The PDK used here is ASAP7 with modified .lib files: the timing, capacitance and power values were changed, while the .lef, .gds and wire RC files are unchanged. All results below are for the modified .lib, and differ from what the original PDK gives.

### src/rtl/sar_responder.sv
// sar_responder
// Digital stand-in for the analog front-end on the SAR controller's
// ms_sar_* port. It tracks an integer input code while ms_sar_sample is high
// and holds it when sample falls. Each ms_sar_clock rise is a comparison
// request. The held code is compared against the trial code on ms_sar_sw,
// and the answer is returned on ms_sar_dh/ms_sar_dl with an ms_sar_rdy
// handshake.
//
// Ports:
//   clk          sampling clock (controller f100m_clk domain)
//   rst          asynchronous active-high reset
//   vin_code     unsigned input code tracked while sampling
//   ms_sar_sample  high = track, falling edge = hold
//   ms_sar_clock   rising edge = comparison request, falling edge = release
//   ms_sar_sw      trial DAC code
//   ms_sar_swb     complement of the trial code (checked at request)
//   ms_sar_dh      held code above trial
//   ms_sar_dl      held code below trial
//   ms_sar_rdy     comparison result valid
//   held_code      current held or tracked value
//   prot_err       sticky protocol-violation flag
module sar_responder #(
    parameter int NSTEP   = 8,
    parameter int RDY_LAT = 2
) (
    input  logic             clk,
    input  logic             rst,
    input  logic [NSTEP-1:0] vin_code,
    input  logic             ms_sar_sample,
    input  logic             ms_sar_clock,
    input  logic [NSTEP-1:0] ms_sar_sw,
    input  logic [NSTEP-1:0] ms_sar_swb,
    output logic             ms_sar_dh,
    output logic             ms_sar_dl,
    output logic             ms_sar_rdy,
    output logic [NSTEP-1:0] held_code,
    output logic             prot_err
);

    typedef enum logic [2:0] {
        IDLE,
        TRACK,
        HOLD,
        CONV,
        READY
    } state_t;

    // Loaded on CONV entry; the result fires on the edge that finds it at 0,
    // giving rdy exactly RDY_LAT edges after the request edge.
    localparam logic [3:0] LAT_LOAD = 4'(RDY_LAT - 1);

    state_t           state_q;
    logic             sample_q;
    logic             clock_q;
    logic [3:0]       cnt_q;
    logic [NSTEP-1:0] trial_q;
    logic [NSTEP-1:0] held_q;
    logic             dh_q;
    logic             dl_q;
    logic             rdy_q;
    logic             err_q;

    logic sampleRise;
    logic sampleFall;
    logic clockRise;
    logic clockFall;
    logic swbBad;

    assign sampleRise = ms_sar_sample & ~sample_q;
    assign sampleFall = ~ms_sar_sample & sample_q;
    assign clockRise  = ms_sar_clock & ~clock_q;
    assign clockFall  = ~ms_sar_clock & clock_q;
    assign swbBad     = (ms_sar_swb != ~ms_sar_sw);

    always_ff @(posedge clk or posedge rst) begin
        if (rst) begin
            state_q  <= IDLE;
            sample_q <= 1'b0;
            clock_q  <= 1'b0;
            cnt_q    <= 4'd0;
            trial_q  <= '0;
            held_q   <= '0;
            dh_q     <= 1'b0;
            dl_q     <= 1'b0;
            rdy_q    <= 1'b0;
            err_q    <= 1'b0;
        end else begin
            sample_q <= ms_sar_sample;
            clock_q  <= ms_sar_clock;

            // Tracking is driven straight from the sampled input, so the last
            // captured value is vin_code at the final edge with sample high.
            if (ms_sar_sample) begin
                held_q <= vin_code;
            end

            // A request while not holding, or together with a sample rise,
            // is a protocol violation; the sample rise always wins below.
            if (clockRise && (sampleRise || state_q == IDLE || state_q == TRACK)) begin
                err_q <= 1'b1;
            end

            case (state_q)
                IDLE: begin
                    if (ms_sar_sample) begin
                        state_q <= TRACK;
                    end
                end

                TRACK: begin
                    if (sampleFall) begin
                        state_q <= HOLD;
                    end
                end

                HOLD: begin
                    // rdy is dropped here rather than on the READY exit edge,
                    // so it falls one edge after the release is sampled.
                    rdy_q <= 1'b0;
                    if (sampleRise) begin
                        state_q <= TRACK;
                        dh_q    <= 1'b0;
                        dl_q    <= 1'b0;
                    end else if (clockRise) begin
                        state_q <= CONV;
                        cnt_q   <= LAT_LOAD;
                        trial_q <= ms_sar_sw;
                        dh_q    <= 1'b0;
                        dl_q    <= 1'b0;
                        if (swbBad) begin
                            err_q <= 1'b1;
                        end
                    end
                end

                CONV: begin
                    if (sampleRise) begin
                        state_q <= TRACK;
                        rdy_q   <= 1'b0;
                        dh_q    <= 1'b0;
                        dl_q    <= 1'b0;
                    end else if (clockFall) begin
                        state_q <= HOLD;
                    end else if (cnt_q == 4'd0) begin
                        dh_q    <= (held_q > trial_q);
                        dl_q    <= (held_q < trial_q);
                        rdy_q   <= 1'b1;
                        state_q <= READY;
                    end else begin
                        cnt_q <= cnt_q - 4'd1;
                    end
                end

                READY: begin
                    if (sampleRise) begin
                        state_q <= TRACK;
                        rdy_q   <= 1'b0;
                        dh_q    <= 1'b0;
                        dl_q    <= 1'b0;
                    end else if (clockFall) begin
                        state_q <= HOLD;
                    end
                end

                default: begin
                    state_q <= IDLE;
                end
            endcase
        end
    end

    assign ms_sar_dh  = dh_q;
    assign ms_sar_dl  = dl_q;
    assign ms_sar_rdy = rdy_q;
    assign held_code  = held_q;
    assign prot_err   = err_q;

endmodule

### config.mk
export PLATFORM = asap7
export DESIGN_NAME = sar_responder
export DESIGN_NICKNAME = d
export VERILOG_FILES = /design/src/rtl/sar_responder.sv
export SDC_FILE = /design/constraint.sdc
export NUM_CORES = 1
export LEC_CHECK = 0
export ABC_AREA = 0
export ABC_CLOCK_PERIOD_IN_PS = 310
export BUFFER_PORTS_ARGS = -buffer_cell BUFx4_ASAP7_75t_R
export CORE_ASPECT_RATIO = 1.2
export CORE_MARGIN = 1
export CORE_UTILIZATION = 30
export CORNER = TC
export CTS_BUF_LIST = BUFx8_ASAP7_75t_R BUFx16f_ASAP7_75t_R
export DETAILED_ROUTE_END_ITERATION = 10
export GPL_TIMING_DRIVEN = 0
export PLACE_DENSITY = 0.56
export SLEW_MARGIN = 20
export SYNTH_ARGS = -nofsm -noshare
export SYNTH_HDL_FRONTEND = slang
export SYNTH_SLANG_ARGS = --single-unit
export TC_NLDM_LIB_FILES = /design/modified/asap7sc7p5t_AO_RVT_TT_nldm_211120.lib /design/modified/asap7sc7p5t_INVBUF_RVT_TT_nldm_220122.lib /design/modified/asap7sc7p5t_OA_RVT_TT_nldm_211120.lib /design/modified/asap7sc7p5t_SIMPLE_RVT_TT_nldm_211120.lib /design/modified/asap7sc7p5t_SEQ_RVT_TT_nldm_220123.lib
### constraint.sdc
# times in ps, capacitances in fF
create_clock -name clk -period 310 [get_ports clk]
set_input_delay 15.5 -clock clk [delete_from_list [all_inputs] [get_ports clk]]
set_output_delay 15.5 -clock clk [all_outputs]
set_load 0.5 [all_outputs]
### asap7_excerpts/config.mk
# Excerpt of asap7/config.mk
# A value set with ?= is a default, which the design's own settings replace.
export DONT_USE_CELLS          = *x1p*_ASAP7* *xp*_ASAP7*
export DONT_USE_CELLS          += SDF* ICG*
export IO_PLACER_H             ?= M4
export IO_PLACER_V             ?= M5
export PLACE_DENSITY ?= 0.60
export MIN_ROUTING_LAYER       ?= M2
export MIN_CLK_ROUTING_LAYER   ?= M4
export MAX_ROUTING_LAYER       ?= M7
### asap7_excerpts/tech.lef
# Excerpt of asap7/lef/asap7_tech_1x_201209.lef
LAYER M1
  TYPE ROUTING ;
  DIRECTION VERTICAL ;
  PITCH 0.036 ;
  WIDTH 0.018 ;
END M1
LAYER M2
  TYPE ROUTING ;
  DIRECTION HORIZONTAL ;
  WIDTH 0.018 ;
  PITCH 0.045 0.036 ;
END M2
LAYER M3
  TYPE ROUTING ;
  DIRECTION VERTICAL ;
  PITCH 0.036 ;
  WIDTH 0.018 ;
END M3
LAYER M4
  TYPE ROUTING ;
  DIRECTION HORIZONTAL ;
  PITCH 0.048 ;
  WIDTH 0.024 ;
END M4
LAYER M5
  TYPE ROUTING ;
  DIRECTION VERTICAL ;
  PITCH 0.048 ;
  WIDTH 0.024 ;
END M5
LAYER M6
  TYPE ROUTING ;
  DIRECTION HORIZONTAL ;
  PITCH 0.064 ;
  WIDTH 0.032 ;
END M6
LAYER M7
  TYPE ROUTING ;
  DIRECTION VERTICAL ;
  PITCH 0.064 ;
  WIDTH 0.032 ;
  TYPE ROUTING ;
  DIRECTION VERTICAL ;
END M7
# Excerpt of asap7/lef/asap7sc7p5t_28_R_1x_220121a.lef
SITE asap7sc7p5t
  CLASS CORE ;
  SIZE 0.054 BY 0.270 ;
END asap7sc7p5t
### asap7_excerpts/setRC.tcl
# Excerpt of asap7/setRC.tcl
# kohm/um and fF/um, for estimates until the routed wires are extracted.
set_layer_rc -layer M2 -resistance 4.62311E-02 -capacitance 1.84542E-01
set_layer_rc -layer M3 -resistance 3.63251E-02 -capacitance 1.53955E-01
set_layer_rc -layer M4 -resistance 2.03083E-02 -capacitance 1.89434E-01
set_layer_rc -layer M5 -resistance 1.93005E-02 -capacitance 1.71593E-01
set_layer_rc -layer M6 -resistance 1.18619E-02 -capacitance 1.76146E-01
set_layer_rc -layer M7 -resistance 1.25311E-02 -capacitance 1.47030E-01
set_wire_rc -signal -resistance 3.23151E-02 -capacitance 1.73323E-01
set_wire_rc -clock -resistance 5.13971E-02 -capacitance 1.44549E-01
### asap7_excerpts/modified/cells.lib
/* modified .lib: these are not the original PDK's values */
/* An excerpt, not the whole library; the values are the modified ones that the flow read. It holds,
   for a selection of cell families, the type with the most total area after synthesis of the first
   run. Some cells of the worst setup path after layout of the first run are included. Some of that
   path's arcs have their delay table, with only the index points near the path's slews and loads.
   Of an arc's conditions, only those that set its delay on the path are kept. Further tables are
   examples, with their first few index points only. All files have the units and conditions of the
   first. Everything else is left out. */
/* /design/modified/asap7sc7p5t_AO_RVT_TT_nldm_211120.lib (modified) */
library (asap7sc7p5t_AO_RVT_TT_nldm_211120) {
  delay_model : table_lookup;
  capacitive_load_unit (1,ff);
  leakage_power_unit : "1pW";
  time_unit : "1ps";
  voltage_unit : "1V";
  nom_voltage : 0.7;
  lu_table_template (delay_template_7x7_x1) {
    variable_1 : input_net_transition;
    variable_2 : total_output_net_capacitance;
  }
  cell (AO21x1_ASAP7_75t_R) {
    area : 0.08748;
    leakage_power () {
      value : 81.2931;
    }
    pin (Y) {
      direction : output;
      function : "(A1 * A2) + (B)";
      timing () {
        related_pin : "A1";
        timing_sense : positive_unate;
        timing_type : combinational;
        cell_rise (delay_template_7x7_x1) {
          index_1 ("5, 10, 20");
          index_2 ("0.72, 1.44");
          values ( \
            "19.8576, 23.7552", \
            "21.1771, 25.0728", \
            "23.6008, 27.5006" \
          );
        }
      }
    }
    pin (A1) {
      direction : input;
      capacitance : 0.544905;
    }
    pin (A2) {
      direction : input;
      capacitance : 0.55862;
    }
    pin (B) {
      direction : input;
      capacitance : 0.559322;
    }
  }
}
/* /design/modified/asap7sc7p5t_INVBUF_RVT_TT_nldm_220122.lib (modified) */
library (asap7sc7p5t_INVBUF_RVT_TT_nldm_211120) {
  lu_table_template (delay_template_7x7_x1) {
    variable_1 : input_net_transition;
    variable_2 : total_output_net_capacitance;
  }
  cell (BUFx3_ASAP7_75t_R) {
    area : 0.08748;
    pin (Y) {
      direction : output;
      function : "A";
      timing () {
        related_pin : "A";
        timing_sense : positive_unate;
        timing_type : combinational;
        cell_fall (delay_template_7x7_x1) {
          index_1 ("5, 10, 20");
          index_2 ("5.76, 11.52");
          values ( \
            "19.2316, 24.8841", \
            "20.6751, 26.3468", \
            "23.7769, 29.3047" \
          );
        }
      }
    }
    pin (A) {
      direction : input;
      capacitance : 0.705141;
    }
  }
  cell (BUFx4f_ASAP7_75t_R) {
    area : 0.11664;
    leakage_power () {
      value : 226.467;
    }
    pin (Y) {
      direction : output;
      function : "A";
    }
    pin (A) {
      direction : input;
      capacitance : 1.12469;
    }
  }
  cell (INVx1_ASAP7_75t_R) {
    area : 0.04374;
    leakage_power () {
      value : 62.4137;
    }
    pin (Y) {
      direction : output;
      function : "!A";
      timing () {
        related_pin : "A";
        timing_sense : negative_unate;
        timing_type : combinational;
        cell_rise (delay_template_7x7_x1) {
          index_1 ("5, 10");
          index_2 ("0.72, 1.44, 2.88");
          values ( \
            "8.01229, 11.4158, 18.0676", \
            "10.0913, 13.4744, 20.083" \
          );
        }
      }
    }
    pin (A) {
      direction : input;
      capacitance : 0.644725;
    }
  }
}
/* /design/modified/asap7sc7p5t_OA_RVT_TT_nldm_211120.lib (modified) */
library (asap7sc7p5t_OA_RVT_TT_nldm_211120) {
  lu_table_template (delay_template_7x7_x1) {
    variable_1 : input_net_transition;
    variable_2 : total_output_net_capacitance;
  }
  power_lut_template (power_template_7x7_x1) {
    variable_1 : input_transition_time;
    variable_2 : total_output_net_capacitance;
  }
  cell (OA21x2_ASAP7_75t_R) {
    area : 0.10206;
    leakage_power () {
      value : 211.608;
    }
    pin (Y) {
      direction : output;
      function : "(A1 * B) + (A2 * B)";
      timing () {
        related_pin : "B";
        timing_sense : positive_unate;
        timing_type : combinational;
        when : "(A1 * !A2)";
        cell_rise (delay_template_7x7_x1) {
          index_1 ("10, 20");
          index_2 ("1.44, 2.88, 5.76");
          values ( \
            "22.4847, 26.0872, 32.3523", \
            "24.7278, 28.3244, 34.5782" \
          );
        }
      }
      internal_power () {
        related_pin : "B";
        when : "(!A1 * A2)";
        rise_power (power_template_7x7_x1) {
          index_1 ("5, 10, 20");
          index_2 ("1.44, 2.88");
          values ( \
            "0.14932, 0.156536", \
            "0.146137, 0.153135", \
            "0.142539, 0.145779" \
          );
        }
      }
    }
    pin (A1) {
      direction : input;
      capacitance : 0.715542;
    }
    pin (A2) {
      direction : input;
      capacitance : 0.754509;
    }
    pin (B) {
      direction : input;
      capacitance : 0.738724;
    }
  }
}
/* /design/modified/asap7sc7p5t_SIMPLE_RVT_TT_nldm_211120.lib (modified) */
library (asap7sc7p5t_SIMPLE_RVT_TT_nldm_211120) {
  lu_table_template (delay_template_7x7_x1) {
    variable_1 : input_net_transition;
    variable_2 : total_output_net_capacitance;
  }
  power_lut_template (power_template_7x7_x1) {
    variable_1 : input_transition_time;
    variable_2 : total_output_net_capacitance;
  }
  cell (AND2x2_ASAP7_75t_R) {
    area : 0.08748;
    leakage_power () {
      value : 98.8588;
    }
    pin (Y) {
      direction : output;
      function : "(A * B)";
    }
    pin (A) {
      direction : input;
      capacitance : 0.570325;
    }
    pin (B) {
      direction : input;
      capacitance : 0.62106;
    }
  }
  cell (AND2x4_ASAP7_75t_R) {
    area : 0.1458;
    pin (Y) {
      direction : output;
      function : "(A * B)";
      timing () {
        related_pin : "B";
        timing_sense : positive_unate;
        timing_type : combinational;
        cell_fall (delay_template_7x7_x1) {
          index_1 ("20, 40, 80, 160");
          index_2 ("5.76, 11.52, 23.04");
          values ( \
            "37.0353, 44.1461, 57.6069", \
            "45.9157, 53.3162, 66.8341", \
            "58.5385, 66.2056, 79.9335", \
            "76.1532, 84.4793, 98.4648" \
          );
        }
      }
    }
    pin (A) {
      direction : input;
      capacitance : 1.20693;
    }
    pin (B) {
      direction : input;
      capacitance : 1.16397;
    }
  }
  cell (NAND2x1_ASAP7_75t_R) {
    area : 0.08748;
    leakage_power () {
      value : 62.9525;
    }
    pin (Y) {
      direction : output;
      function : "(!A) + (!B)";
      timing () {
        related_pin : "B";
        timing_sense : negative_unate;
        timing_type : combinational;
        cell_rise (delay_template_7x7_x1) {
          index_1 ("20, 40");
          index_2 ("0.72, 1.44");
          values ( \
            "11.7114, 14.7663", \
            "15.6428, 19.8108" \
          );
        }
      }
      internal_power () {
        related_pin : "B";
        rise_power (power_template_7x7_x1) {
          index_1 ("5, 10, 20");
          index_2 ("0.72, 1.44");
          values ( \
            "0.267575, 0.278219", \
            "0.257048, 0.265388", \
            "0.246635, 0.25298" \
          );
        }
      }
    }
    pin (A) {
      direction : input;
      capacitance : 0.970379;
    }
    pin (B) {
      direction : input;
      capacitance : 0.970524;
    }
  }
  cell (NOR2x1_ASAP7_75t_R) {
    area : 0.08748;
    leakage_power () {
      value : 101.758;
    }
    pin (Y) {
      direction : output;
      function : "(!A * !B)";
      timing () {
        related_pin : "A";
        timing_sense : negative_unate;
        timing_type : combinational;
        cell_rise (delay_template_7x7_x1) {
          index_1 ("5, 10");
          index_2 ("0.72, 1.44");
          values ( \
            "9.8759, 12.8614", \
            "11.4759, 14.4849" \
          );
        }
      }
    }
    pin (A) {
      direction : input;
      capacitance : 1.29175;
    }
    pin (B) {
      direction : input;
      capacitance : 1.31216;
    }
  }
  cell (OR2x2_ASAP7_75t_R) {
    area : 0.08748;
    pin (Y) {
      direction : output;
      function : "(A) + (B)";
      timing () {
        related_pin : "A";
        timing_sense : positive_unate;
        timing_type : combinational;
        cell_fall (delay_template_7x7_x1) {
          index_1 ("10, 20, 40, 80");
          index_2 ("1.44, 2.88, 5.76");
          values ( \
            "21.9532, 25.0001, 30.0643", \
            "24.2698, 27.3186, 32.3794", \
            "28.406, 31.4805, 36.5971", \
            "34.4676, 37.7238, 42.9909" \
          );
        }
      }
    }
    pin (A) {
      direction : input;
      capacitance : 0.663799;
    }
    pin (B) {
      direction : input;
      capacitance : 0.682201;
    }
  }
  cell (OR3x1_ASAP7_75t_R) {
    area : 0.08748;
    leakage_power () {
      value : 81.9928;
    }
    pin (Y) {
      direction : output;
      function : "(A) + (B) + (C)";
    }
    pin (A) {
      direction : input;
      capacitance : 0.774877;
    }
    pin (B) {
      direction : input;
      capacitance : 0.724511;
    }
    pin (C) {
      direction : input;
      capacitance : 0.724886;
    }
  }
  cell (TIEHIx1_ASAP7_75t_R) {
    area : 0.04374;
    leakage_power () {
      value : 0.973285;
    }
    pin (H) {
      direction : output;
      function : "1";
    }
  }
  cell (XOR2x2_ASAP7_75t_R) {
    area : 0.16038;
    leakage_power () {
      value : 311.084;
    }
    pin (Y) {
      direction : output;
      function : "(A * !B) + (!A * B)";
      timing () {
        related_pin : "A";
        timing_sense : positive_unate;
        timing_type : combinational;
        when : "!B";
        cell_rise (delay_template_7x7_x1) {
          index_1 ("5, 10");
          index_2 ("1.44, 2.88");
          values ( \
            "31.5803, 36.9362", \
            "33.2341, 38.5863" \
          );
        }
      }
    }
    pin (A) {
      direction : input;
      capacitance : 1.03134;
    }
    pin (B) {
      direction : input;
      capacitance : 1.08867;
    }
  }
}
/* /design/modified/asap7sc7p5t_SEQ_RVT_TT_nldm_220123.lib (modified) */
library (asap7sc7p5t_SEQ_RVT_TT_nldm_220123) {
  lu_table_template (delay_template_7x7) {
    variable_1 : input_net_transition;
    variable_2 : total_output_net_capacitance;
  }
  power_lut_template (passive_power_template_7x1) {
    variable_1 : input_transition_time;
  }
  cell (DFFASRHQNx1_ASAP7_75t_R) {
    area : 0.37908;
    leakage_power () {
      value : 193.332;
    }
    pin (QN) {
      direction : output;
      function : "IQN";
      timing () {
        related_pin : "CLK";
        timing_sense : non_unate;
        timing_type : rising_edge;
        cell_fall (delay_template_7x7) {
          index_1 ("5, 10, 20, 40");
          index_2 ("2.88, 5.76");
          values ( \
            "55.7894, 66.9356", \
            "57.2247, 68.3708", \
            "60.0141, 71.1623", \
            "64.7183, 75.8698" \
          );
        }
      }
    }
    pin (CLK) {
      direction : input;
      capacitance : 0.541592;
      internal_power () {
        when : "(!D * !RESETN * !SETN * !QN)";
        rise_power (passive_power_template_7x1) {
          index_1 ("5, 10");
          values ( \
            "0.352458, 0.348623" \
          );
        }
      }
    }
    pin (D) {
      direction : input;
      capacitance : 0.657164;
    }
    pin (RESETN) {
      direction : input;
      capacitance : 0.865554;
    }
    pin (SETN) {
      direction : input;
      capacitance : 1.26296;
    }
    ff (IQN,IQNN) {
      clear : "!SETN";
      clocked_on : "CLK";
      next_state : "!D";
      preset : "!RESETN";
    }
  }
}
The following results are with the modified .lib, not the original.
# Yosys cells after proc, flatten, opt, wreduce, memory -nomap -nowiden
# Cells that the tools add are included.
[classes] n_eq_ne=18 add_sub_neg=1 order_cmp=2 mux=36 n_reduce_logical=12 bitwise=10
[op_table] operator="3-bit 2-to-1 mux" n=9
[op_table] operator="4-bit 2-to-1 mux" n=5
[op_table] operator="1-bit 2-to-1 mux" n=17
[op_table] operator="2-bit inequality test (second input constant)" n=8
[op_table] operator="3-bit one-hot mux with 5 select lines" n=1
[op_table] operator="3-bit inequality test (second input constant)" n=4
[op_table] operator="5-bit AND reduction" n=2
[op_table] operator="1-bit one-hot mux with 3 select lines" n=3
[op_table] operator="8-bit greater-than comparator" n=1
[op_table] operator="8-bit less-than comparator" n=1
[op_table] operator="8-bit inequality test" n=1
[op_table] operator="8-bit inverter" n=1
[op_table] operator="4-bit one-hot mux with 2 select lines" n=1
[op_table] operator="3-bit by 2-bit equality test with 1-bit output (second input constant)" n=2
[op_table] operator="6-bit AND reduction" n=1
[op_table] operator="1-bit inverter" n=5
[op_table] operator="1-bit AND" n=4
[op_table] operator="4-bit zero test" n=1
[op_table] operator="4-bit inequality test (second input constant)" n=1
[op_table] operator="4-bit AND reduction" n=1
[op_table] operator="4-bit by 1-bit subtractor with 4-bit output (second input constant)" n=1
[op_table] operator="3-bit by 1-bit equality test with 1-bit output (second input constant)" n=1
[op_table] operator="3-bit equality test (second input constant)" n=1
[op_table] operator="3-bit zero test" n=1
[op_table] operator="other kinds (5)" n=6
[totals] out_inout_bits=12 word_cells=89 reg_bits=29 inputBits=28

# Depth between registers and ports, before layout
# Gate-level depths: netlist of the first run.
[logic_depth] word_depth=10 ltp_mapped=8 depth_no_buf=5

# Worst setup path after synthesis of the first run
# OpenSTA, ideal clock, no wires.
[synth_path] path_type="register to register" start="register cnt_q[0]" end="register state_q[1]" setup_ps=23.7 n_path_buf=0 setup_slack_ps=42.2 arrival_time_ps=244.1 path_stages_with_launch=6 synth_period_minus_slack_ps=267.8 t_required_ps=286.3 path_cell_list="DFFASRHQNx1 AND4x1 OR4x2 AO221x2 AND2x4 AOI22x1"
[synth_between] elab_chain_len=3
[synth_lines] element="start, declared" line="55" rtl="logic [3:0] cnt_q;"
[synth_lines] element="start signal, assigned" line="150" rtl="cnt_q <= cnt_q - 4'd1;"
[synth_lines] element="4-bit zero test" line="144" rtl="end else if (cnt_q == 4'd0) begin"
[synth_lines] element="4-bit inequality test (no line)"
[synth_lines] element="5-bit AND reduction (no line)"
[synth_lines] element="end signal, assigned" line="143" rtl="state_q <= HOLD;"
[synth_lines] element="end signal, assigned" line="148" rtl="state_q <= READY;"
[synth_lines] element="end signal, assigned" line="156" rtl="state_q <= TRACK;"
[synth_lines] element="end, declared" line="52" rtl="state_t state_q;"
# Every way passes these cells.
# A chain may end at the register's enable or synchronous reset.

# Worst setup path after layout of the first run
[layout_path] start="register sample_q" end="register trial_q[3]"
[layout_between] elab_chain_len=4
[layout_lines] element="start, declared" line="53" rtl="logic sample_q;"
[layout_lines] element="start signal, assigned" line="88" rtl="sample_q <= ms_sar_sample;"
[layout_lines] element="1-bit inverter" line="69" rtl="assign sampleRise = ms_sar_sample & ~sample_q;"
[layout_lines] element="1-bit AND" line="69"
[layout_lines] element="1-bit inverter (no line)"
[layout_lines] element="3-bit AND reduction (no line)"
[layout_lines] element="end signal, assigned" line="127" rtl="trial_q <= ms_sar_sw;"
[layout_lines] element="end, declared" line="56" rtl="logic [NSTEP-1:0] trial_q;"
# Every way passes these cells.

# Use of the excerpt's cells after synthesis of the first run
[synth_cells_by_type] cell="DFFASRHQNx1" n=29 area_um2=10.993
[synth_cells_by_type] cell="OA21x2" n=21 area_um2=2.143
[synth_cells_by_type] cell="NAND2x1" n=23 area_um2=2.012
[synth_cells_by_type] cell="XOR2x2" n=9 area_um2=1.443
[synth_cells_by_type] cell="INVx1" n=22 area_um2=0.962
[synth_cells_by_type] cell="OR3x1" n=9 area_um2=0.787
[synth_cells_by_type] cell="AO21x1" n=7 area_um2=0.612
[synth_cells_by_type] cell="AND2x2" n=4 area_um2=0.350
[synth_cells_by_type] cell="NOR2x1" n=4 area_um2=0.350
[synth_cells_by_type] cell="AND2x4" n=2 area_um2=0.292
[synth_cells_by_type] cell="OR2x2" n=3 area_um2=0.262
[synth_cells_by_type] cell="BUFx4f" n=2 area_um2=0.233
[synth_cells_by_type] cell="BUFx3" n=2 area_um2=0.175
[synth_cells_by_type] cell="TIEHIx1" n=1 area_um2=0.044
[synth_cells_by_type] cell="other types (30)" n=54 area_um2=6.998
[synth_cells_by_type] cell="all cells" n=192 area_um2=27.658

# Worst setup path after layout of the first run, arc by arc
# Extracted parasitics: loads include the wires, and delays are computed at the effective capacitance, not at the whole load.
[layout_launch] path_type="register to register" launch_clk_at_ps=39.4
[layout_arcs] cell="DFFASRHQNx1" arc="CLK->QN" edge_in_out="rise->fall" wire_delay_in_ps=0.0 in_slew_ps=12.5 load_fF=4.95 cell_delay_ps=65.6
[layout_arcs] cell="AND2x4" arc="B->Y" edge_in_out="fall->fall" wire_delay_in_ps=0.6 in_slew_ps=45.2 load_fF=7.14 cell_delay_ps=48.8
[layout_arcs] cell="OR3x1" arc="C->Y" edge_in_out="fall->fall" wire_delay_in_ps=1.2 in_slew_ps=25.9 load_fF=4.25 cell_delay_ps=41.3
[layout_arcs] cell="OR2x2" arc="A->Y" edge_in_out="fall->fall" wire_delay_in_ps=0.3 in_slew_ps=32.9 load_fF=0.85 cell_delay_ps=25.7
[layout_arcs] cell="BUFx3" arc="A->Y" edge_in_out="fall->fall" wire_delay_in_ps=0.0 in_slew_ps=8.4 load_fF=7.47 cell_delay_ps=21.6
[layout_arcs] cell="BUFx3" arc="A->Y" edge_in_out="fall->fall" wire_delay_in_ps=0.5 in_slew_ps=19.1 load_fF=9.10 cell_delay_ps=26.3
[layout_arcs] cell="NAND2x1" arc="B->Y" edge_in_out="fall->rise" wire_delay_in_ps=0.9 in_slew_ps=22.5 load_fF=0.87 cell_delay_ps=12.9
[layout_arcs] cell="OA21x2" arc="B->Y" edge_in_out="rise->rise" wire_delay_in_ps=0.1 in_slew_ps=18.4 load_fF=0.72 cell_delay_ps=22.6
[layout_path_end] arrival_time_ps=307.8 t_required_ps=335.6 setup_slack_ps=27.8

The following results are with the modified .lib, not the original.
==> results.toml, run 1 <==
[power_and_ir_drop]
intPower_mw = 0.421
peakVddDrop_mv = 3.57
p_leak_nw = 22.7
netSwitchingFraction_pct = 36.2
p_clk_share_pct = 17.7
combPwrFrac_pct = 47.7
power.switching_mw = 0.239
power_density_nw_per_um2 = 18000
pwr-share-seq_pct = 34.6

[worst_hold_path]
min_path_type = "input pin to asynchronous set/reset pin"

[floorplanning]
initial_core_util_pct = 31.0
core_area_um2 = 89.2
die_w_um = 10.8
dieArea_um2 = 135
fp.dieH_um = 12.5
pin_count = 40
core.rowCount = 38

[sta]
tns_ps = 0
setup_viol = 0
setup_ws_ps = 27.8
report.final.slew_viol_count = 0
timing.fmax_mhz = 3540
worstMarginPinSlew_ps = 74.9
rsz0062_at_grt = "false"
period_minus_slack_ps = 282
post-route-period-util_pct = 91.0
finalHoldViolCount = 1
clock_skew_ps = 1.68
slew_headroom_pct = 76.6
holdWs_ps = -0.173

[final_layout]
layout_commonest_cell = "BUFx4"
num_antenna_cells = 0
fin_cells = 347
fin_util_pct = 41.1
drive_gt1_share_pct = 42.4
area_delta_synth_final_pct = 32.5
layout.nets = 298
multi_input_area_um2 = 14.7
ff_latch_area_um2 = 11.0
num-fill-cells = 492
final_cell_mix = "39 x BUFx4, 29 x DFFASRHQNx1, 29 x TIEHIx1"

[status]
status = "complete, but fails checks"
violations = "negative hold slack"

[critical_path]
crit_start = "sample_q"
path_max_fanout = 10
critPathArrivalTime_ps = 308
required_ps = 336
rr_startpoint = "sample_q"
critical_path_class = "register to register"
worst_setup_path_start_kind = "register"
endpoint_kind = "register"

[drt]
drc = 0
routedWlPerCell_um = 1.55
dr_total_vias = 1951
viasPerCell = 5.62
dr.pass1.iters = 3
postRouteAntennaNets = 0
first_iter_violations = 38
drt_wl_total_um = 537

[clocking]
tritoncts = "built"
postCtsSetupRepairBufs = 0
cts.clk_slew.worst_paths_ps = 13
clock_latency_ps = 40
htree_levels = 2
ctsRootBufferMaster = "BUFx8"
numCtsBuffers = 5
clockBufferDepth = 2
cts.sinks = 29

[synthesis]
synth_cell_types = 44
ys.flop_type = "DFFASRHQNx1"
synth_top_area_cell = "DFFASRHQNx1"
async_flop_share_pct = 100
syn_area_um2 = 27.7
synth-seq-area-share_pct = 39.7
postSynthCellCount = 192
synth_area_leaders = "DFFASRHQNx1 40%, OA21x2 7.7%, NAND2x1 7.3%, XOR2x2 5.2%, INVx1 3.5%"
syn_avg_cell_area_um2 = 0.144
ys_ff_latch = 29
yosys_warnings = 1
synth_top_area_share_pct = 39.7

[global_routing]
grt_overflow = 0
grt_first_pass_wirelength_um = 910
grt_pass1_vias = 2027
grt_use_total_pct = 5.33
grt_max_degree = 20

[placement]
preCtsSetupSlack_ps = 30.7
dp_cells = 336
routabilityCongestion = 0.558
hpwlAfterDp_um = 435
port_buffers = 39

[flow_run]
maxCapViolCount = 0
[registers in the layout, indices dropped and copies added (netlist names)]
name        flops
ms_sar_dl       1
cnt_q           4
clock_q         1
state_q         3
ms_sar_dh       1
sample_q        1
held_code       8
prot_err        1
trial_q         8
ms_sar_rdy      1
[power by group through the flow]
| stage | logic [mW] | registers, mW | clock network [mW] |
|---|---|---|---|
| floorplan | 0.264 | 0.228 | 0 |
| global placement | 0.313 | 0.232 | 0 |
| detailed placement | 0.315 | 0.232 | 0 |
| CTS | 0.317 | 0.229 | 0.118 |
| global route | 0.329 | 0.232 | 0.123 |
| finish | 0.315 | 0.228 | 0.117 |
[through the flow]
stage | cell area (µm²) | total power, mW | hold WS, ps
final | 36.6 | 0.660 | -0.173
after global routing | 36.6 | 0.684 | 0.660
after CTS | 36.6 | 0.664 | 0.835
after detailed placement | 35.4 | 0.547 | 29.0
after global placement | 35.1 | 0.545 | 29.0
after floorplan | 28.9 | 0.492 | 6.89
[what timing repair did]
| action | 4_1_cts | 5_1_grt |
|---|---|---|
| hold endpoints to repair | 2 | 0 |
| resized for setup | 0 | 0 |
| hold buffers | 3 | 0 |
[final cells by class]
cell class / instances / area share, %
buffer: 7 / 1.71
timing repair buffer: 43 / 12.2
multi-input combinational: 128 / 40.2
sequential: 29 / 30.0
tie: 29 / 3.46
tap: 76 / 6.05
clock inverter: 3 / 0.517
inverter: 27 / 3.50
clock buffer: 5 / 2.39
[worst paths after layout]
| kind | depth (start not counted) | to | slack [ps] |
|---|---|---|---|
| max | 7 | trial_q[3] | 28 |
| min | 2 | ms_sar_dh | -0.2 |
| max reg2reg | 7 | trial_q[3] | 28 |
| min reg2reg | 1 | prot_err | 50 |
| max in group asynchronous | 3 | trial_q[1] | 258 |
| min in group clk | 2 | sample_q | 1 |
[synth_stat cells (all sizes together), types with 3 or more instances]
cell type and number:
AND2 6, AND3 4, AND4 3, AO21 7, AO221 3, BUF 7, DFFASRHQN 29, INV 27
NAND2 23, NOR2 4, OA21 21, OA211 3, OAI21 3, OR2 3, OR3 10, OR4 3
XOR2 13
[routing by layer]
metal | wire length, µm | GRT usage (%) | vias up
M1 | - | - | 775
M2 | 195 | 10.3 | 1088
M3 | 278 | 11.4 | 69
M4 | 46 | 2.80 | 19
M5 | 16 | 1.46 | 0
M6 | 0 | 0 | 0
M7 | 0 | 0 | -
[logic make-up (layout without fill, tap and decap cells)]
logic type      count (synthesis)  after routing  share of synthesized area (%)
flops                          29             29                           39.7
compound gates                 53             53                           23.6
buf+inv                        34             85                           6.85
other cells                     1             29                          0.158
simple gates                   60             60                           20.6
xor+xnor                       15             15                           9.01
[worst max-delay path, stage by stage (launching register included)]
cell,delay (ps)
DFFASRHQNx1,66
AND2x4,49
OR3x1,41
OR2x2,26
BUFx3,22
BUFx3,26
NAND2x1,13
OA21x2,23
Power figures use the tool's default switching activity.
==> run 2, diff against run 1 <==
--- a/config.mk
+++ b/config.mk
@@ -6,7 +6,7 @@
 export NUM_CORES = 1
 export LEC_CHECK = 0
 export ABC_AREA = 0
-export ABC_CLOCK_PERIOD_IN_PS = 310
+export ABC_CLOCK_PERIOD_IN_PS = 350
 export BUFFER_PORTS_ARGS = -buffer_cell BUFx4_ASAP7_75t_R
 export CORE_ASPECT_RATIO = 1.2
 export CORE_MARGIN = 1
==> constraint.sdc (replaced) <==
# times in ps, capacitances in fF
create_clock -name clk -period 350 [get_ports clk]
set_input_delay 17.5 -clock clk [delete_from_list [all_inputs] [get_ports clk]]
set_output_delay 17.5 -clock clk [all_outputs]
set_load 0.5 [all_outputs]
The following results are with the modified .lib, not the original.
==> run 2 against run 1 <==
  * The run now ends clean
  * Maximum frequency down 0.18%
  * Combinational power down 11%
  * Worst hold slack better by 2.0 ps
  * Clock power down 11%
  * Worst setup slack better by 39 ps
  * Critical path type unchanged
  * Highest routed layer unchanged
==> results.toml, run 2 (synthesis results as in run 1) <==
[clocking]
clockBufferDepth = 2
cts.sinks = 29
ctsRootBufferMaster = "BUFx8"
cts_hold_buf = 2
cts.clk_slew.worst_paths_ps = 13
tritoncts = "built"
postCtsSetupRepairBufs = 0
clock_latency_ps = 40
htree_levels = 2
numCtsBuffers = 5
cts.repair.resized = 0

[sta]
finalHoldViolCount = 0
report.final.slew_viol_count = 0
period_minus_slack_ps = 283
tns_ps = 0
timing.fmax_mhz = 3540
slew_headroom_pct = 76.4
rsz0062_at_grt = "false"
setup_viol = 0
clock_skew_ps = 1.68
post-route-period-util_pct = 80.8
worstMarginPinSlew_ps = 75.4

[global_routing]
grt_first_pass_wirelength_um = 908
grt_overflow = 0
m4_usage_pct = 2.80
grt_max_degree = 20
grt_use_total_pct = 5.33
grt_util_m2_pct = 10.3
grt_use_m3_pct = 11.4
grt_pass1_vias = 2019
grt.busiest_layer = "M3"

[floorplanning]
initial_core_util_pct = 31.0
core.rowCount = 38
die_w_um = 10.8
core_area_um2 = 89.2
fp.dieH_um = 12.5
pin_count = 40
dieArea_um2 = 135

[critical_path]
worst_setup_path_start_kind = "register"
endpoint_kind = "register"
path_max_fanout = 10
required_ps = 376
critPathArrivalTime_ps = 308
critical_path_class = "register to register"

[drt]
drt_wl_total_um = 536
first_iter_violations = 35
viasPerCell = 5.62
dr.pass1.iters = 4
drc = 0
postRouteAntennaNets = 0
routedWlPerCell_um = 1.55
dr_total_vias = 1943

[final_layout]
num_antenna_cells = 0
multi_input_area_um2 = 14.7
drive_gt1_share_pct = 42.2
layout.nets = 297
area_delta_synth_final_pct = 32.2
final_cell_mix = "39 x BUFx4, 29 x DFFASRHQNx1, 29 x TIEHIx1"
fin_util_pct = 41.0
layout_commonest_cell = "BUFx4"
ff_latch_area_um2 = 11.0
num-fill-cells = 490

[placement]
hpwlAfterDp_um = 435
port_buffers = 39
routabilityCongestion = 0.558

[power_and_ir_drop]
power_density_nw_per_um2 = 16000
p_leak_nw = 22.7
peakVddDrop_mv = 3.16

[worst_hold_path]
min_path_type = "input pin to asynchronous set/reset pin"

[status]
status = "finished, final reports clean"

[flow_run]
maxCapViolCount = 0
==> run 2: area by class of cell <==
cell class	instances	share of cell area, %
Inverter	27	3.51
Timing Repair Buffer	42	12.0
Buffer	7	1.71
Tie cell	29	3.47
Multi-Input combinational cell	128	40.3
Clock buffer	5	2.39
Tap cell	76	6.06
Sequential cell	29	30.1
Clock inverter	3	0.518
==> run 2: power by group <==
part           switching [mW]  leakage, nW  internal [mW]
Combinational           0.137         18.0          0.142
Clock                  0.0431         1.21         0.0605
Sequential             0.0318         3.49          0.171
Total                   0.212         22.7          0.373
==> run 2: through the flow <==
stage	total power [mW]	instances	hold WS (ps)	cell area, µm²	setup slack, ps
3_3_place_gp	0.482	335	31.0	35.1	70.8
5_1_grt	0.605	346	1.07	36.6	61.4
4_1_cts	0.588	346	1.79	36.6	68.9
3_5_place_dp	0.484	336	31.0	35.4	70.7
6_report	0.585	346	1.81	36.6	67.2
2_1_floorplan	0.435	220	8.89	28.9	82.2
==> run 2: worst paths after layout <==
check                      depth (start not counted)          from         end  slack (ps)
max                                                7      sample_q  trial_q[3]          67
min                                                2           rst   ms_sar_dh           2
max reg2reg                                        7      sample_q  trial_q[3]          67
min reg2reg                                        1      prot_err    prot_err          50
max in group asynchronous                          3           rst  trial_q[2]         296
min in group clk                                   2  ms_sar_clock     clock_q           2
==> run 2: metal layers <==
metal  routed length [µm]  vias up
M1                      -      773
M2                    194     1077
M3                    277       75
M4                     47       18
M5                     17        0
M6                      0        0
M7                      0        -
==> run 2: critical path: stages (launching register included) <==
cell	delay, ps
DFFASRHQNx1	66
AND2x4	49
OR3x1	42
OR2x2	26
BUFx3	22
BUFx3	26
NAND2x1	13
OA21x2	23
==> run 3, diff against run 2 <==
--- a/config.mk
+++ b/config.mk
@@ -6,7 +6,7 @@
 export NUM_CORES = 1
 export LEC_CHECK = 0
 export ABC_AREA = 0
-export ABC_CLOCK_PERIOD_IN_PS = 350
+export ABC_CLOCK_PERIOD_IN_PS = 270
 export BUFFER_PORTS_ARGS = -buffer_cell BUFx4_ASAP7_75t_R
 export CORE_ASPECT_RATIO = 1.2
 export CORE_MARGIN = 1
==> constraint.sdc (replaced) <==
# times in ps, capacitances in fF
create_clock -name clk -period 270 [get_ports clk]
set_input_delay 13.5 -clock clk [delete_from_list [all_inputs] [get_ports clk]]
set_output_delay 13.5 -clock clk [all_outputs]
set_load 0.5 [all_outputs]
The following results are with the modified .lib, not the original.
==> run 3 against run 2 <==
  * The run now ends with negative setup slack unresolved
  * Cell count grew 2.6%
  * Largest power group unchanged
  * Non-clock buffer count grew 9
  * Global-route usage rose by 0.086 points
==> results.toml, run 3 (synthesis results as in run 1) <==
[floorplanning]
initial_core_util_pct = 31.0
die_w_um = 10.8
core.rowCount = 38
dieArea_um2 = 135
fp.dieH_um = 12.5
pin_count = 40
core_area_um2 = 89.2

[sta]
setup_viol = 1
report.final.slew_viol_count = 0
timing.fmax_mhz = 3700
rsz0062_at_grt = "true"
tns_ps = -0.341
post-route-period-util_pct = 100
finalHoldViolCount = 0
clock_skew_ps = 1.63
slew_headroom_pct = 76.7
holdWs_ps = 4.48
worstMarginPinSlew_ps = 74.5
period_minus_slack_ps = 270
setup_ws_ps = -0.341

[clocking]
cts.sinks = 29
cts.repair.resized = 0
clockBufferDepth = 2
numCtsBuffers = 5
clock_latency_ps = 40
cts.clk_slew.worst_paths_ps = 13
ctsRootBufferMaster = "BUFx8"
tritoncts = "built"
htree_levels = 2

[placement]
post_dp_cell_area_um2 = 35.4
preCtsSetupSlack_ps = -9.27
routabilityCongestion = 0.558
hpwlAfterDp_um = 435
port_buffers = 39

[final_layout]
num_antenna_cells = 0
num-fill-cells = 495
final_cell_mix = "39 x BUFx4, 29 x DFFASRHQNx1, 29 x TIEHIx1"
layout_commonest_cell = "BUFx4"
drive_gt1_share_pct = 44.1
area_delta_synth_final_pct = 34.9
design_area_um2 = 37.3
layout.nets = 306

[critical_path]
required_ps = 293
worst_setup_path_start_kind = "register"
critical-path-max-stage-delay_ps = 66
path_max_fanout = 6
slowest_stage = "DFFASRHQNx1"
critPathArrivalTime_ps = 294
critical_path_class = "register to register"
cp_cell_sequence = "AND4x1 -> OR4x2 -> AO221x2 -> AND2x4 -> AOI22x1"
endpoint_kind = "register"

[power_and_ir_drop]
pwr-share-seq_pct = 33.8
combPwrFrac_pct = 48.9
p_clk_share_pct = 17.3
netSwitchingFraction_pct = 35.8
power_density_nw_per_um2 = 20800
peakVddDrop_mv = 4.17
p_leak_nw = 23.4
intPower_mw = 0.498
power.switching_mw = 0.278

[drt]
postRouteAntennaNets = 0
viasPerCell = 5.64
routedWlPerCell_um = 1.54
drc = 0
first_iter_violations = 34
dr.pass1.iters = 4
dr_total_vias = 2002
drt_wl_total_um = 546

[flow_run]
maxCapViolCount = 0

[status]
status = "complete, but fails checks"
violations = "negative setup slack"

[global_routing]
grt_first_pass_wirelength_um = 923
grt_max_degree = 20
grt_overflow = 0
grt_pass1_vias = 2054
grt_use_total_pct = 5.41

[worst_hold_path]
min_path_type = "input pin to register"
run 3: routing by layer:
layer,wire length (µm),track usage (%),vias up
M1,-,-,791
M2,197,10.4,1111
M3,285,11.7,79
M4,46,2.76,21
M5,18,1.55,0
M6,0,0,0
M7,0,0,-
run 3: stage by stage:
stage / std cells / total power [mW] / utilization (%)
after floorplan: 220 / 0.564 / -
after global placement: 335 / 0.625 / 39.3
after detailed placement: 336 / 0.628 / 39.6
after CTS: 352 / 0.768 / 41.5
after global routing: 355 / 0.802 / 41.8
final: 355 / 0.776 / 41.8
run 3: final timing paths:
check / cells past startpoint / startpoint / slack [ps] / to
setup / recovery: 5 / cnt_q[0] / -0.3 / state_q[1]
hold / removal: 2 / ms_sar_sw[7] / 4 / trial_q[7]
setup reg to reg: 5 / cnt_q[0] / -0.3 / state_q[1]
hold reg to reg: 1 / prot_err / 50 / prot_err
max in group asynchronous: 4 / rst / 206 / trial_q[1]
min in group asynchronous: 3 / rst / 12 / ms_sar_dh
run 3: repair_timing:
action | 4_1_cts | 5_1_grt
hold buffers | 5 | 0
setup buffers | 3 | 3
hold endpoints to repair | 9 | 0
pin swaps | 6 | 4
endpoints found under the setup margin | 4 | 3
run 3: cell type report:
type | instances | area (µm²) | area share [%]
flip-flops and latches | 29 | 11.0 | 29.5
tie cells | 29 | 1.27 | 3.40
plain buffers | 7 | 0.627 | 1.68
clock buffers | 5 | 0.875 | 2.34
clock inverters | 3 | 0.190 | 0.508
well taps | 76 | 2.22 | 5.94
repair buffers | 51 | 5.13 | 13.8
multi-input cells | 128 | 14.7 | 39.5
inverters | 27 | 1.28 | 3.44
run 3: power by group through the flow:
stage               logic [mW]  registers (mW)  clock network (mW)
finish                   0.379           0.262               0.134
global route             0.396           0.265               0.141
CTS                      0.369           0.263               0.136
detailed placement       0.361           0.266                   0
global placement         0.359           0.266                   0
floorplan                0.303           0.261                   0
run 3: worst max-delay path: cells and delay by family, from the launching register on:
kind,cells,cell delay (ps)
compound gates,2,65
flops,1,66
simple gates,3,122
